[src/rtl/gbn_tx_controller.sv]
// Go-Back-N transmit controller: numbers upstream payloads, keeps a retransmit
// buffer for the open window and resends from the window base on timeout.
module gbn_tx_controller #(
    parameter int N         = 4,
    parameter int SEQ_WIDTH = 3,
    parameter int TIMEOUT   = 16
) (
    input  logic                   clk,
    input  logic                   reset,
    input  logic                   pkt_valid,
    input  logic [8-SEQ_WIDTH-1:0] pkt_data,
    output logic                   pkt_ready,
    output logic [7:0]             tx_data,
    output logic                   tx_valid,
    input  logic                   tx_ready,
    input  logic                   ack_valid,
    input  logic [SEQ_WIDTH-1:0]   ack_seq,
    output logic [SEQ_WIDTH-1:0]   base_seq,
    output logic [SEQ_WIDTH-1:0]   next_seq,
    output logic                   window_full,
    output logic [7:0]             retx_count
);

    localparam int PW = 8 - SEQ_WIDTH;
    localparam int IW = (N > 1) ? $clog2(N) : 1;
    localparam int TW = $clog2(TIMEOUT) + 1;

    typedef enum logic [1:0] {IDLE, SEND, RETX} state_t;

    state_t               state;
    logic [SEQ_WIDTH-1:0] ptr;
    logic [TW-1:0]        timer;
    logic                 retx_pending;
    logic [PW-1:0]        frame_buf [N];

    logic [SEQ_WIDTH-1:0] outstanding;
    logic [SEQ_WIDTH-1:0] ack_dist;
    logic [SEQ_WIDTH-1:0] new_base;
    logic [SEQ_WIDTH-1:0] new_outstanding;
    logic [SEQ_WIDTH-1:0] ptr_inc;
    logic [SEQ_WIDTH-1:0] load_ptr;
    logic                 ack_ok;
    logic                 accept;

    // Window bookkeeping; load_ptr skips frames an ACK has already retired.
    always_comb begin
        outstanding     = next_seq - base_seq;
        ack_dist        = ack_seq - base_seq;
        ack_ok          = ack_valid && (ack_dist < outstanding);
        new_base        = ack_ok ? (ack_seq + SEQ_WIDTH'(1)) : base_seq;
        new_outstanding = next_seq - new_base;
        ptr_inc         = ptr + SEQ_WIDTH'(1);
        load_ptr        = ((ptr - new_base) < new_outstanding) ? ptr : new_base;
        pkt_ready       = (state == IDLE) && (outstanding < SEQ_WIDTH'(N)) && !retx_pending;
        window_full     = (outstanding == SEQ_WIDTH'(N));
        accept          = pkt_valid && pkt_ready;
    end

    always_ff @(posedge clk) begin
        if (accept)
            frame_buf[next_seq[IW-1:0]] <= pkt_data;
    end

    // A valid ACK also drops a pending timeout, so an emptied window never stalls intake.
    always_ff @(posedge clk or posedge reset) begin
        if (reset) begin
            state        <= IDLE;
            base_seq     <= '0;
            next_seq     <= '0;
            ptr          <= '0;
            timer        <= '0;
            retx_pending <= 1'b0;
            tx_valid     <= 1'b0;
            tx_data      <= '0;
            retx_count   <= '0;
        end else begin
            if (ack_ok) begin
                base_seq     <= new_base;
                timer        <= '0;
                retx_pending <= 1'b0;
            end else if (outstanding == '0) begin
                timer <= '0;
            end else if (state != RETX) begin
                if (timer == TW'(TIMEOUT - 1))
                    retx_pending <= 1'b1;
                else
                    timer <= timer + TW'(1);
            end

            case (state)
                IDLE: begin
                    if (retx_pending && (outstanding != '0)) begin
                        state        <= RETX;
                        ptr          <= base_seq;
                        retx_pending <= 1'b0;
                        timer        <= '0;
                        if (retx_count != 8'hFF)
                            retx_count <= retx_count + 8'd1;
                    end else if (accept) begin
                        tx_data  <= {pkt_data, next_seq};
                        tx_valid <= 1'b1;
                        state    <= SEND;
                    end
                end
                SEND: begin
                    if (tx_ready) begin
                        tx_valid <= 1'b0;
                        next_seq <= next_seq + SEQ_WIDTH'(1);
                        state    <= IDLE;
                    end
                end
                RETX: begin
                    if (tx_valid) begin
                        if (tx_ready) begin
                            tx_valid <= 1'b0;
                            ptr      <= ptr_inc;
                            if ((ptr_inc == next_seq) || (new_base == next_seq)) begin
                                state <= IDLE;
                                timer <= '0;
                            end
                        end
                    end else if (new_outstanding == '0) begin
                        state <= IDLE;
                        timer <= '0;
                    end else begin
                        ptr      <= load_ptr;
                        tx_data  <= {frame_buf[load_ptr[IW-1:0]], load_ptr};
                        tx_valid <= 1'b1;
                    end
                end
                default: state <= IDLE;
            endcase
        end
    end

endmodule

[config.mk]
export PLATFORM = asap7
export DESIGN_NAME = gbn_tx_controller
export DESIGN_NICKNAME = d
export VERILOG_FILES = /design/src/rtl/gbn_tx_controller.sv
export SDC_FILE = /design/constraint.sdc
export NUM_CORES = 1
export LEC_CHECK = 0
export BUFFER_PORTS_ARGS = -buffer_cell BUFx4_ASAP7_75t_R
export CORE_ASPECT_RATIO = 1.1
export CORE_MARGIN = 1
export CORE_UTILIZATION = 54
export CORNER = BC
export CTS_CLUSTER_DIAMETER = 30
export DETAILED_ROUTE_END_ITERATION = 8
export GPL_TIMING_DRIVEN = 0
export HOLD_SLACK_MARGIN = 8.0
export PLACE_DENSITY_LB_ADDON = 0.12
export SETUP_SLACK_MARGIN = 5.0
export SLEW_MARGIN = 20
export SYNTH_ARGS = -nofsm -noshare
export SYNTH_HDL_FRONTEND = slang
export SYNTH_SLANG_ARGS = --single-unit
[constraint.sdc]
# times in ps, capacitances in fF
create_clock -name clk -period 590 [get_ports clk]
set_clock_uncertainty 5 [all_clocks]
set_input_delay 88.5 -clock clk [delete_from_list [all_inputs] [get_ports clk]]
set_output_delay 88.5 -clock clk [all_outputs]
set_load 2 [all_outputs]
# After elaboration in Yosys (flattened, before gate mapping)
# Memories as Yosys holds them, arrays and structs flattened.
# Index checks and enable logic that the tools add are counted.
dict set report word_totals {
  register_bits 34
  ram_bits 20
  in_bits 13
  memories 1
}
# name words word_bits read_ports rd_clocked_by_memory_dff write_ports line
set mem_list {}
lappend mem_list {frame_buf 4 5 1 0 1 34} ;# logic [PW-1:0] frame_buf [N];
dict set report op_classes {
  addsub 9
  n_lt_le_gt_ge 3
  n_eq_ne 19
  mux 45
  reduce_logical 19
}
# operator count
set ops {}
lappend ops {{2-to-1 mux 5 bit} 9}
lappend ops {{2-to-1 mux 8 bit} 4}
lappend ops {{2-to-1 mux 3 bit} 6}
lappend ops {{case mux 8 bit (2 select lines)} 1}
lappend ops {{2-to-1 mux 1 bit} 14}
lappend ops {{2-to-1 mux 2 bit} 7}
lappend ops {{inequality test 2 bit (second input constant)} 6}
lappend ops {{inequality test 3 bit (second input constant)} 4}
lappend ops {{subtractor 3 bit} 4}
lappend ops {{case mux 5 bit (2 select lines)} 1}
lappend ops {{AND reduction 5 bit} 2}
lappend ops {{adder 3 x 1 -> 3 bit (second input constant)} 3}
lappend ops {{adder 8 x 1 -> 8 bit (second input constant)} 1}
lappend ops {{inequality test 8 bit (second input constant)} 1}
lappend ops {{AND reduction 4 bit} 2}
lappend ops {{equality test 3 bit} 2}
lappend ops {{zero test 3 bit} 2}
lappend ops {{< comparator 3 bit} 2}
lappend ops {{case mux 2 bit (3 select lines)} 1}
lappend ops {{case mux 3 bit (2 select lines)} 1}
lappend ops {{nonzero test 3 bit} 2}
lappend ops {{adder 5 x 1 -> 5 bit (second input constant)} 1}
lappend ops {{equality test 5 x 4 -> 1 bit (second input constant)} 1}
lappend ops {{logical AND 1 bit} 5}
lappend ops {{13 further kinds} 13}

# Depth between registers and ports, before layout
# Gate-level depths: netlist of run 1.
# An unclocked memory read counts as a cell.
dict set report logic_depth {
  depth_word 11
  mapped_depth 25
  mapped_depth_nobuf 21
}

# Worst setup path after synthesis of run 1
# OpenSTA, ideal clock, no wires.
dict set report synth_timing {
  path_type {input to register}
  from {input port ack_seq[0]}
  to {register tx_data[3]}
  setup_time_ps 15.0
  t_arrival_ps 590.3
  slack_ps -20.2
  stages 23
  n_path_buf 3
  cell_sequence {BUFx3 > OR2x2 > FAx1 > XOR2x2 > OA31x2 > AO221x2 > BUFx6f > AND3x1 > AO21x2 > INVx6 > AND2x2 > FAx1 > INVx1 > AO211x2 > OR2x2 > AOI22x1 > OR4x1 > BUFx3 > AND3x1 > OR4x1 > AO22x1 > OAI21x1 > AO32x1}
}
dict set report synth_between {
  elab_chain_cells 11
}
# item line
set synth_rtl {}
lappend synth_rtl {{start, declared} 17} ;# input logic [SEQ_WIDTH-1:0] ack_seq,
lappend synth_rtl {{subtractor 3 bit} 48} ;# ack_dist = ack_seq - base_seq;
lappend synth_rtl {{< comparator 3 bit} 49} ;# ack_ok = ack_valid && (ack_dist < outstanding);
lappend synth_rtl {{logical AND 1 bit} 49}
lappend synth_rtl {{2-to-1 mux 3 bit (*)} 50} ;# new_base = ack_ok ? (ack_seq + SEQ_WIDTH'(1)) : base_seq;
lappend synth_rtl {{subtractor 3 bit, on equally long branches} {53, 51}}
lappend synth_rtl {{< comparator 3 bit} 53} ;# load_ptr = ((ptr - new_base) < new_outstanding) ? ptr : new_base;
lappend synth_rtl {{2-to-1 mux 3 bit} 53}
lappend synth_rtl {{memory read (4 x 5 bit)} --}
lappend synth_rtl {{2-to-1 mux 8 bit} 122} ;# end else if (new_outstanding == '0) begin
lappend synth_rtl {{2-to-1 mux 8 bit} 113} ;# if (tx_valid) begin
lappend synth_rtl {{case mux 8 bit (2 select lines)} 90} ;# case (state)
lappend synth_rtl {{end signal, assigned} 100} ;# tx_data <= {pkt_data, next_seq};
lappend synth_rtl {{end signal, assigned} 127} ;# tx_data <= {frame_buf[load_ptr[IW-1:0]], load_ptr};
lappend synth_rtl {{end, declared} 13} ;# output logic [7:0] tx_data,
# Mark *: on every way between the ends. The rest lies on a longest branch, timed or not. The select of a mux whose other input is x is not followed.
# A chain may end at the register's enable or synchronous reset.

# Final worst setup path of run 1
dict set report layout_timing {
  from {register base_seq[0]}
  to {register tx_data[5]}
}
dict set report layout_between {
  elab_chain_cells 11
}
# item line
set layout_rtl {}
lappend layout_rtl {{start, declared} 18} ;# output logic [SEQ_WIDTH-1:0] base_seq,
lappend layout_rtl {{start signal, assigned} 78} ;# base_seq <= new_base;
lappend layout_rtl {{subtractor 3 bit, on equally long branches} {48, 47}}
lappend layout_rtl {{< comparator 3 bit} 49}
lappend layout_rtl {{logical AND 1 bit} 49}
lappend layout_rtl {{2-to-1 mux 3 bit} 50}
lappend layout_rtl {{subtractor 3 bit, on equally long branches} {53, 51}}
lappend layout_rtl {{< comparator 3 bit} 53}
lappend layout_rtl {{2-to-1 mux 3 bit} 53}
lappend layout_rtl {{memory read (4 x 5 bit)} --}
lappend layout_rtl {{2-to-1 mux 8 bit} 122}
lappend layout_rtl {{2-to-1 mux 8 bit} 113}
lappend layout_rtl {{case mux 8 bit (2 select lines)} 90}
# Parallel ways exist; a longest one is shown, timed or not. The select of a mux whose other input is x is not followed.

==> flow_summary.toml, run 1 <==
[sta]
slew_headroom_pct = 31.16
setup_violations = 0
max_freq_mhz = 1741
worst_pin_slew_ps = 220.3
rsz0062_at_grt = "no"
maxSlewViolCount = 0
finalHoldViolations = 0
layout_min_cycle_time_ps = 574.4
fin_crit_sh_pct = 97.35

[synthesis]
synth_cells = 412
synth-adder-area-share_pct = 1.718
ys_types = 47
yosys.area_share.simple_pct = 22.15
avgSynthCellArea_um2 = 0.1339
yosys_warnings = 1
synth_compound_area_share_pct = 27.81
ys_ff_latch = 54
synth_comb_area_leader = "compound AO/OA/AOI/OAI gates"
synth_area_um2 = 55.16
synth-xor-area-share_pct = 6.741
yosysSeqAreaShare_pct = 33.94

[worst_setup_path]
cp_max_fo = 8
critPathLaunchType = "flip-flop"
required_ps = 616
critPathCaptureType = "flip-flop"
worst-setup-path-type = "reg2reg"
arrival_ps = 600

[floorplan]
die_x_um = 11.64
dieHeight_um = 12.60
io_pins = 38
core_um2 = 98.07
initial_core_util_pct = 56.24
die_area_um2 = 146.6
fp-row-count = 38

[drt]
ant_nets = 0
firstDrtPassIters = 4
wl_per_cell_um = 1.895
via_per_inst = 7.084
wirelength_um = 1103
vias = 4123
drtIter0Drc = 108
route.detailed.drc = 0

[clock_tree]
root_buffer = "BUFx2"
postCtsHoldBufs = 0
clkTransAtPathRegs_ps = 40
cts_max_level = 2
clk_latency_ps = 46
cts_tree = "done"
clk_path_buf_depth = 2
cts_buffers = 5
cts.sinks = 54

[finish]
drive_above_1_share_pct = 39.53
postLayoutCoreUtil_pct = 67.28
final.fill_count = 531
final_nets = 522
n_antenna_cell = 0
area_growth_pct = 19.61
mostFrequentLayoutCells = "INVx1, BUFx4, DFFASRHQNx1, TIEHIx1, OA21x2"
mostFrequentLayoutCell = "INVx1"
multiInputGateArea_um2 = 32.70
seq_area_um2 = 18.72

[placement]
dp_hpwl_um = 801.5
io_buffers = 36
gp_routability_congestion = 0.5547

[global_route]
grt.busiest_layer = "M2"
use_m4_pct = 1.774
grt_pass1_vias = 3763
m3_usage_pct = 19.57
m2_usage_pct = 20.92
gr-total-overflow = 0
grt_max_degree = 35
grt_usage_pct = 9.130
grt_pass1_wl_um = 1775

[outcome]
status = "completed"

[job]
maxCapViolCount = 0

[min_path]
worstHoldPathType = "reg2reg"
[state kept, by name, summed over array words and instances, names as in the netlist]
register and cells:
timer 5, retx_count 8, state 2, frame_buf 20, retx_pending 1, ptr 3, next_seq 3, base_seq 3
tx_data 8, tx_valid 1
[metal layers]
layer  routed length (µm)  share of wire, %
M4                     91               8.3
M7                      0                 0
M6                      0                 0
M5                     23               2.1
M2                    415                38
M3                    573                52
[path summary, 6_finish.rpt]
path                              from             to  slack, ps  cells after the start
max in group asynchronous        reset    base_seq[1]        450                      2
setup reg to reg           base_seq[0]     tx_data[5]         16                     25
setup / recovery           base_seq[0]     tx_data[5]         16                     25
hold / removal              tx_data[2]     tx_data[2]         36                      1
min in group asynchronous        reset  retx_count[4]         94                      2
hold reg to reg             tx_data[2]     tx_data[2]         36                      1
[critical path: stages, from the launching register on]
cell         delay [ps]
DFFASRHQNx1          45
BUFx3                17
INVx3                 7
AND2x4               14
FAx1                 35
BUFx3                19
XOR2x2               23
OA31x2               22
AO221x2              25
BUFx6f               15
AND3x1               18
AO21x2               18
INVx6                 8
AND2x4               15
FAx1                 49
INVx1                14
AO211x2              25
OR2x2                15
AOI22x1               8
OR4x1                28
BUFx6f               16
AND3x4               19
OR4x2                38
AO22x2               26
OAI21x1               8
AO32x1               19
[synthesized netlist by cell type, drive strengths merged]
| library cell | count | share of area [%] |
|---|---|---|
| INV | 45 | 3.8 |
| DFFASRHQN | 34 | 23 |
| OA21 | 31 | 5.7 |
| AO21 | 30 | 4.8 |
| NAND2 | 27 | 4.3 |
| OR3 | 24 | 3.8 |
| BUF | 22 | 3.8 |
| DFFHQN | 20 | 11 |
| AND3 | 18 | 2.9 |
| AO22 | 17 | 4.0 |
| OAI21 | 17 | 3.6 |
| XNOR2 | 16 | 4.7 |
| AND2 | 15 | 2.5 |
| NOR2 | 14 | 2.2 |
| OR2 | 11 | 1.7 |
| OA211 | 9 | 1.9 |
| OR4 | 8 | 1.5 |
| XOR2 | 7 | 2.0 |
| AO32 | 6 | 1.3 |
| AOI21 | 6 | 1.3 |
| AND4 | 5 | 0.98 |
| AO221 | 5 | 1.3 |
| NOR3 | 5 | 1.5 |
| FA | 4 | 1.5 |
| AO211 | 3 | 1.3 |
| NAND3 | 2 | 0.58 |
| OA22 | 2 | 0.53 |
| OA31 | 2 | 0.79 |
| AND5 | 1 | 0.21 |
| AOI211 | 1 | 0.32 |
| AOI221 | 1 | 0.37 |
| AOI22 | 1 | 0.26 |
| MAJ | 1 | 0.24 |
| OAI22 | 1 | 0.26 |
| TIEHI | 1 | 0.079 |
[what timing repair did]
action | 4_1_cts | 5_1_grt
endpoints found under the setup margin | 10 | 7
setup buffers | 10 | 7
gates resized for setup | 11 | 3
pin swaps | 5 | 5
[through the flow]
step	instances	instance area (µm²)	setup slack, ps	setup TNS, ps	hold slack (ps)
floorplan	445	57.01	-14.00	-69.48	33.04
global placement	557	62.90	-48.06	-351.5	35.36
detailed placement	557	62.90	-54.15	-413.0	35.49
CTS	575	65.16	6.186	0	36.77
global route	582	65.97	4.634	0	38.70
finish	582	65.97	15.63	0	36.44
[final cells by class]
| type | instances | area share [%] |
|---|---|---|
| Tap cell | 76 | 3.359 |
| Inverter | 45 | 3.182 |
| Sequential cell | 54 | 28.38 |
| Timing Repair Buffer | 53 | 7.823 |
| Clock inverter | 2 | 0.5967 |
| Buffer | 22 | 3.624 |
| Multi-Input combinational cell | 290 | 49.57 |
| Clock buffer | 6 | 1.215 |
| Tie cell | 34 | 2.254 |
[kinds of logic after synthesis]
logic type / Yosys count
AND/OR/NAND/NOR: 130
XOR/XNOR: 23
buffers and inverters: 67
other: 1
flip-flops: 54
adder cells (fa/ha/maj): 5
AO/OA/AOI/OAI: 132
Power of run 1 is not shown: default switching activity piles up to over one toggle a cycle in this logic, so the estimate is an artifact.
==> run 2, diff against run 1 <==
REMOVE_ABC_BUFFERS = 1   (was default)
==> run 2 against run 1 <==
Wire length decreased by 4.1%. Worst hold slack worse by 1.0 ps. First-iteration DRC count shrank 21%. Setup slack worse by 1.2 ps. Fmax shrank 0.21%. Via count is 1.8% lower. Register-to-register slack barely moved. Critical endpoint is now tx_data[6]. Largest cell class unchanged. Highest routed layer unchanged.
==> flow_summary.toml, run 2 (synthesis gave the netlist of run 1 again) <==
[worst_setup_path]
required_ps = 616
arrival_ps = 602
cp_max_fo = 8
reg2reg_depth = 22
critPathCaptureType = "flip-flop"
slowest_stage = "DFFASRHQNx1"
cp-endpoint = "tx_data[6]"
reg2reg_from = "base_seq[0]"
crit_path_max_incr_delay_ps = 64
worst-setup-path-type = "reg2reg"
rrSetupSlack_ps = 14
worstReg2RegEnd = "tx_data[6]"
critPathLaunchType = "flip-flop"
path_cells = "INVx2, AND2x4, FAx1, XOR2x2, OA31x2, AO221x2, AND3x1, AO21x2, INVx6, AND2x4, FAx1, BUFx3, INVx1, AO211x2, OR2x2, AOI22x1, OR4x2, AND3x4, OR4x2, AO22x1, OAI21x1, AO32x1"
crit_start = "base_seq[0]"

[floorplan]
die_area_um2 = 146.6
dieHeight_um = 12.60
initial_core_util_pct = 56.24
fp-row-count = 38
core_um2 = 98.07
die_x_um = 11.64
io_pins = 38

[sta]
max_freq_mhz = 1737
maxSlewViolCount = 0
fin_crit_sh_pct = 97.55
layout_min_cycle_time_ps = 575.6
finalHoldViolations = 0
worst_hold_slack_ps = 35.42
slew_headroom_pct = 32.09
worst_slack_ps = 14.44
setup_violations = 0
rsz0062_at_grt = "yes"
worst_pin_slew_ps = 217.3

[finish]
largest_reg_flops = 20
postLayoutCoreUtil_pct = 64.87
drive_above_1_share_pct = 38.29
mostFrequentLayoutCell = "INVx1"
final.fill_count = 550
n_antenna_cell = 0
area_growth_pct = 15.33
final_nets = 507
mostFrequentLayoutCells = "INVx1, BUFx4, DFFASRHQNx1, TIEHIx1, OA21x2"

[placement]
dp_hpwl_um = 757.6
io_buffers = 37
gp_routability_congestion = 0.5265
pre_cts_ws_ps = -84.38

[clock_tree]
clk_path_buf_depth = 2
cts_buffers = 5
cts_max_level = 2
root_buffer = "BUFx2"
cts_tree = "done"
cts.sinks = 54
postCtsHoldBufs = 0
clkTransAtPathRegs_ps = 39
clk_latency_ps = 46

[global_route]
gr-total-overflow = 0
m3_usage_pct = 18.69
grt_pass1_vias = 3654
grt.busiest_layer = "M2"
m2_usage_pct = 20.67
grt_pass1_wl_um = 1733
grt_max_degree = 35
grt_usage_pct = 8.936
use_m4_pct = 2.020

[drt]
wirelength_um = 1058
wl_per_cell_um = 1.866
vias = 4050
ant_nets = 0
firstDrtPassIters = 3
route.detailed.drc = 0
drtIter0Drc = 85
via_per_inst = 7.143

[min_path]
worstHoldPathType = "reg2reg"
min_path_cells = 1

[job]
maxCapViolCount = 0

[outcome]
status = "completed"
-- run 2: cell types whose count changed in the layout (fill, tap and decap cells not counted), moves of 3 or more --
| cell | before | now |
|---|---|---|
| BUFx4f | 3 | 0 |
| BUFx3 | 19 | 22 |
| BUFx2 | 15 | 6 |
| BUFx6f | 6 | 1 |
-- run 2: stage by stage --
step	std cells	TNS (ps)	instance area [µm²]
3_5_place_dp	536	-761.8	60.49
2_1_floorplan	423	-78.26	54.50
5_1_grt	567	0	63.61
4_1_cts	559	0	62.58
3_3_place_gp	536	-689.6	60.49
6_report	567	0	63.61
-- run 2: worst min-delay path by stage --
stage	startpoint	end	slack [ps]
floorplan	tx_data[2]	tx_data[2]	33
global placement	tx_data[2]	tx_data[2]	34
detailed placement	tx_data[2]	tx_data[2]	35
CTS	tx_data[2]	tx_data[2]	36
global route	tx_data[2]	tx_data[2]	38
finish	tx_data[2]	tx_data[2]	35
-- run 2: metal layers --
layer  routed length, µm  vias up  share of wire (%)
M7                     0        -                  0
M6                     0        0                  0
M5                    23        0                2.2
M4                    98       26                9.3
M3                   546      233                 52
M2                   389     2242                 37
M1                     -     1549                  -
-- run 2: what timing repair did --
action,in CTS,in global routing
gates resized for setup,6,10
pin swaps,5,13
setup buffers,15,8
setup endpoints to repair,11,6
-- run 2: cell type report --
class	count	area, µm²	share of cell area (%)
clock buffers	6	0.4374	0.6876
well taps	76	2.216	3.484
tie cells	34	1.487	2.338
multi-input cells	290	32.63	51.29
inverters	45	2.085	3.278
repair buffers	60	5.847	9.191
clock inverters	2	0.1895	0.2980
flip-flops and latches	54	18.72	29.43
-- run 2: worst max-delay path: cells and delay by family, from the launching register on --
kind            cells  cell delay [ps]
flops               1               64
buf+inv             4               48
fa+ha+maj           2               83
simple gates        7              171
compound gates      8              151
xor+xnor            1               31
Power of run 2 is left out for the same reason.
==> run 3, diff against run 2 <==
CORE_UTILIZATION = 33   (was 54)
==> run 3 against run 2 <==
Clock-buffer cell count is the same. Worst hold slack lost 0.10 ps. Fmax grew 1.2%. Highest routed layer unchanged.
==> flow_summary.toml, run 3 (synthesis gave the netlist of run 1 again) <==
[worst_setup_path]
critPathLaunchType = "flip-flop"
worst-setup-path-type = "reg2reg"
arrival_ps = 598
rrSetupSlack_ps = 21
reg2reg_depth = 23
cp_max_fo = 8
required_ps = 619
critPathCaptureType = "flip-flop"
worstReg2RegEnd = "tx_data[5]"
reg2reg_from = "base_seq[0]"

[min_path]
hold_start = "tx_data[2]"
worstHoldPathType = "reg2reg"
min_path_cells = 1
hold_end = "tx_data[2]"

[floorplan]
core_um2 = 162.2
dieHeight_um = 15.56
fp-row-count = 49
io_pins = 38
die_x_um = 14.33
die_area_um2 = 222.9
initial_core_util_pct = 34.01

[finish]
mostFrequentLayoutCells = "INVx1, BUFx4, DFFASRHQNx1, TIEHIx1, OA21x2"
area_growth_pct = 15.83
n_antenna_cell = 0
largest_reg_flops = 20
stdcell_area_um2 = 63.89
final_nets = 502
drive_above_1_share_pct = 35.60

[global_route]
use_m4_pct = 1.684
grt_pass1_vias = 3678
m2_usage_pct = 15.51
grt_pass1_wl_um = 1870
grt_max_degree = 35
m3_usage_pct = 13.29
grt_usage_pct = 6.602
grt.busiest_layer = "M2"
gr-total-overflow = 0

[placement]
dp_hpwl_um = 852.2
placed_area_um2 = 61.13
io_buffers = 37
gp_routability_congestion = 0.5478

[sta]
setup_violations = 0
finalSetupTns_ps = 0
rsz0062_at_grt = "no"
finalHoldViolations = 0
max_freq_mhz = 1758
layout_min_cycle_time_ps = 568.8
slew_headroom_pct = 32.59
fin_crit_sh_pct = 96.40
maxSlewViolCount = 0
worst_pin_slew_ps = 215.7

[clock_tree]
root_buffer = "BUFx4"
clk_latency_ps = 47
clk_path_buf_depth = 2
clkTransAtPathRegs_ps = 24
cts_tree = "done"
cts_buffers = 5
cts_max_level = 2
cts.sinks = 54

[outcome]
status = "completed"

[drt]
ant_nets = 0
via_per_inst = 6.803
route.detailed.drc = 0
vias = 3973
wirelength_um = 1206
wl_per_cell_um = 2.065
drtIter0Drc = 64
firstDrtPassIters = 4

[job]
maxCapViolCount = 0
-- run 3: changes by cell type in the layout (fill, tap and decap cells not counted), moves of 2 or more --
cell / before / now
AO22x2: 6 / 0
BUFx4: 37 / 42
BUFx2: 6 / 0
AO22x1: 11 / 17
BUFx3: 22 / 16
AND2x2: 12 / 14
AND2x4: 3 / 1
-- run 3: cell type report --
class	instances	area (µm²)
tap	98	2.858
inverter	45	2.070
multi-input combinational	291	32.40
clock buffer	6	0.6269
timing repair buffer	54	5.322
sequential	54	18.72
clock inverter	2	0.4082
fill	835	98.28
tie	34	1.487
-- run 3: how the worst max path moves through the flow --
stage / startpoint / end / slack, ps / depth (start not counted)
2_1_floorplan: ack_seq[0] / tx_data[3] / -13 / 20
3_3_place_gp: ack_seq[0] / tx_data[5] / -83 / 21
3_5_place_dp: ack_seq[0] / tx_data[5] / -86 / 21
4_1_cts: base_seq[0] / tx_data[5] / 8 / 22
5_1_grt: base_seq[0] / tx_data[5] / 6 / 23
6_report: base_seq[0] / tx_data[5] / 21 / 23
-- run 3: worst max-delay path, cell delays in order (launching register included) --
cell,delay (ps)
DFFASRHQNx1,46
INVx1,18
AND2x2,21
FAx1,33
BUFx3,19
XOR2x2,24
OA31x2,22
AO221x2,27
AND3x1,19
AO21x2,22
INVx6,11
AND2x2,19
FAx1,39
BUFx3,19
INVx1,7
AO211x2,22
OR2x2,15
AOI22x1,10
OR4x2,36
AND3x1,19
OR4x2,41
AO22x1,27
OAI21x1,9
AO32x1,18
-- run 3: per-layer routing --
layer | vias up | wire, µm
M6 | 0 | 0
M5 | 0 | 28
M1 | 1543 | -
M4 | 28 | 65
M3 | 151 | 594
M2 | 2251 | 517
M7 | - | 0
-- run 3: timing repair --
action,CTS,global route
setup buffers,11,6
gates cloned,0,1
pin swaps,4,4
gates resized for setup,5,0
hold buffers,0,0
setup endpoints to repair,11,7
-- run 3: metrics by stage --
| stage | std cells | setup slack (ps) | util (%) | hold slack (ps) |
|---|---|---|---|---|
| 3_5_place_dp | 558 | -85.95 | 37.70 | 35.38 |
| 4_1_cts | 577 | 8.418 | 38.97 | 36.06 |
| 5_1_grt | 584 | 5.729 | 39.40 | 37.65 |
| 2_1_floorplan | 423 | -13.43 | - | 33.04 |
| 6_report | 584 | 21.21 | 39.40 | 35.32 |
| 3_3_place_gp | 558 | -83.02 | 37.70 | 35.47 |
Power of run 3 is left out for the same reason.
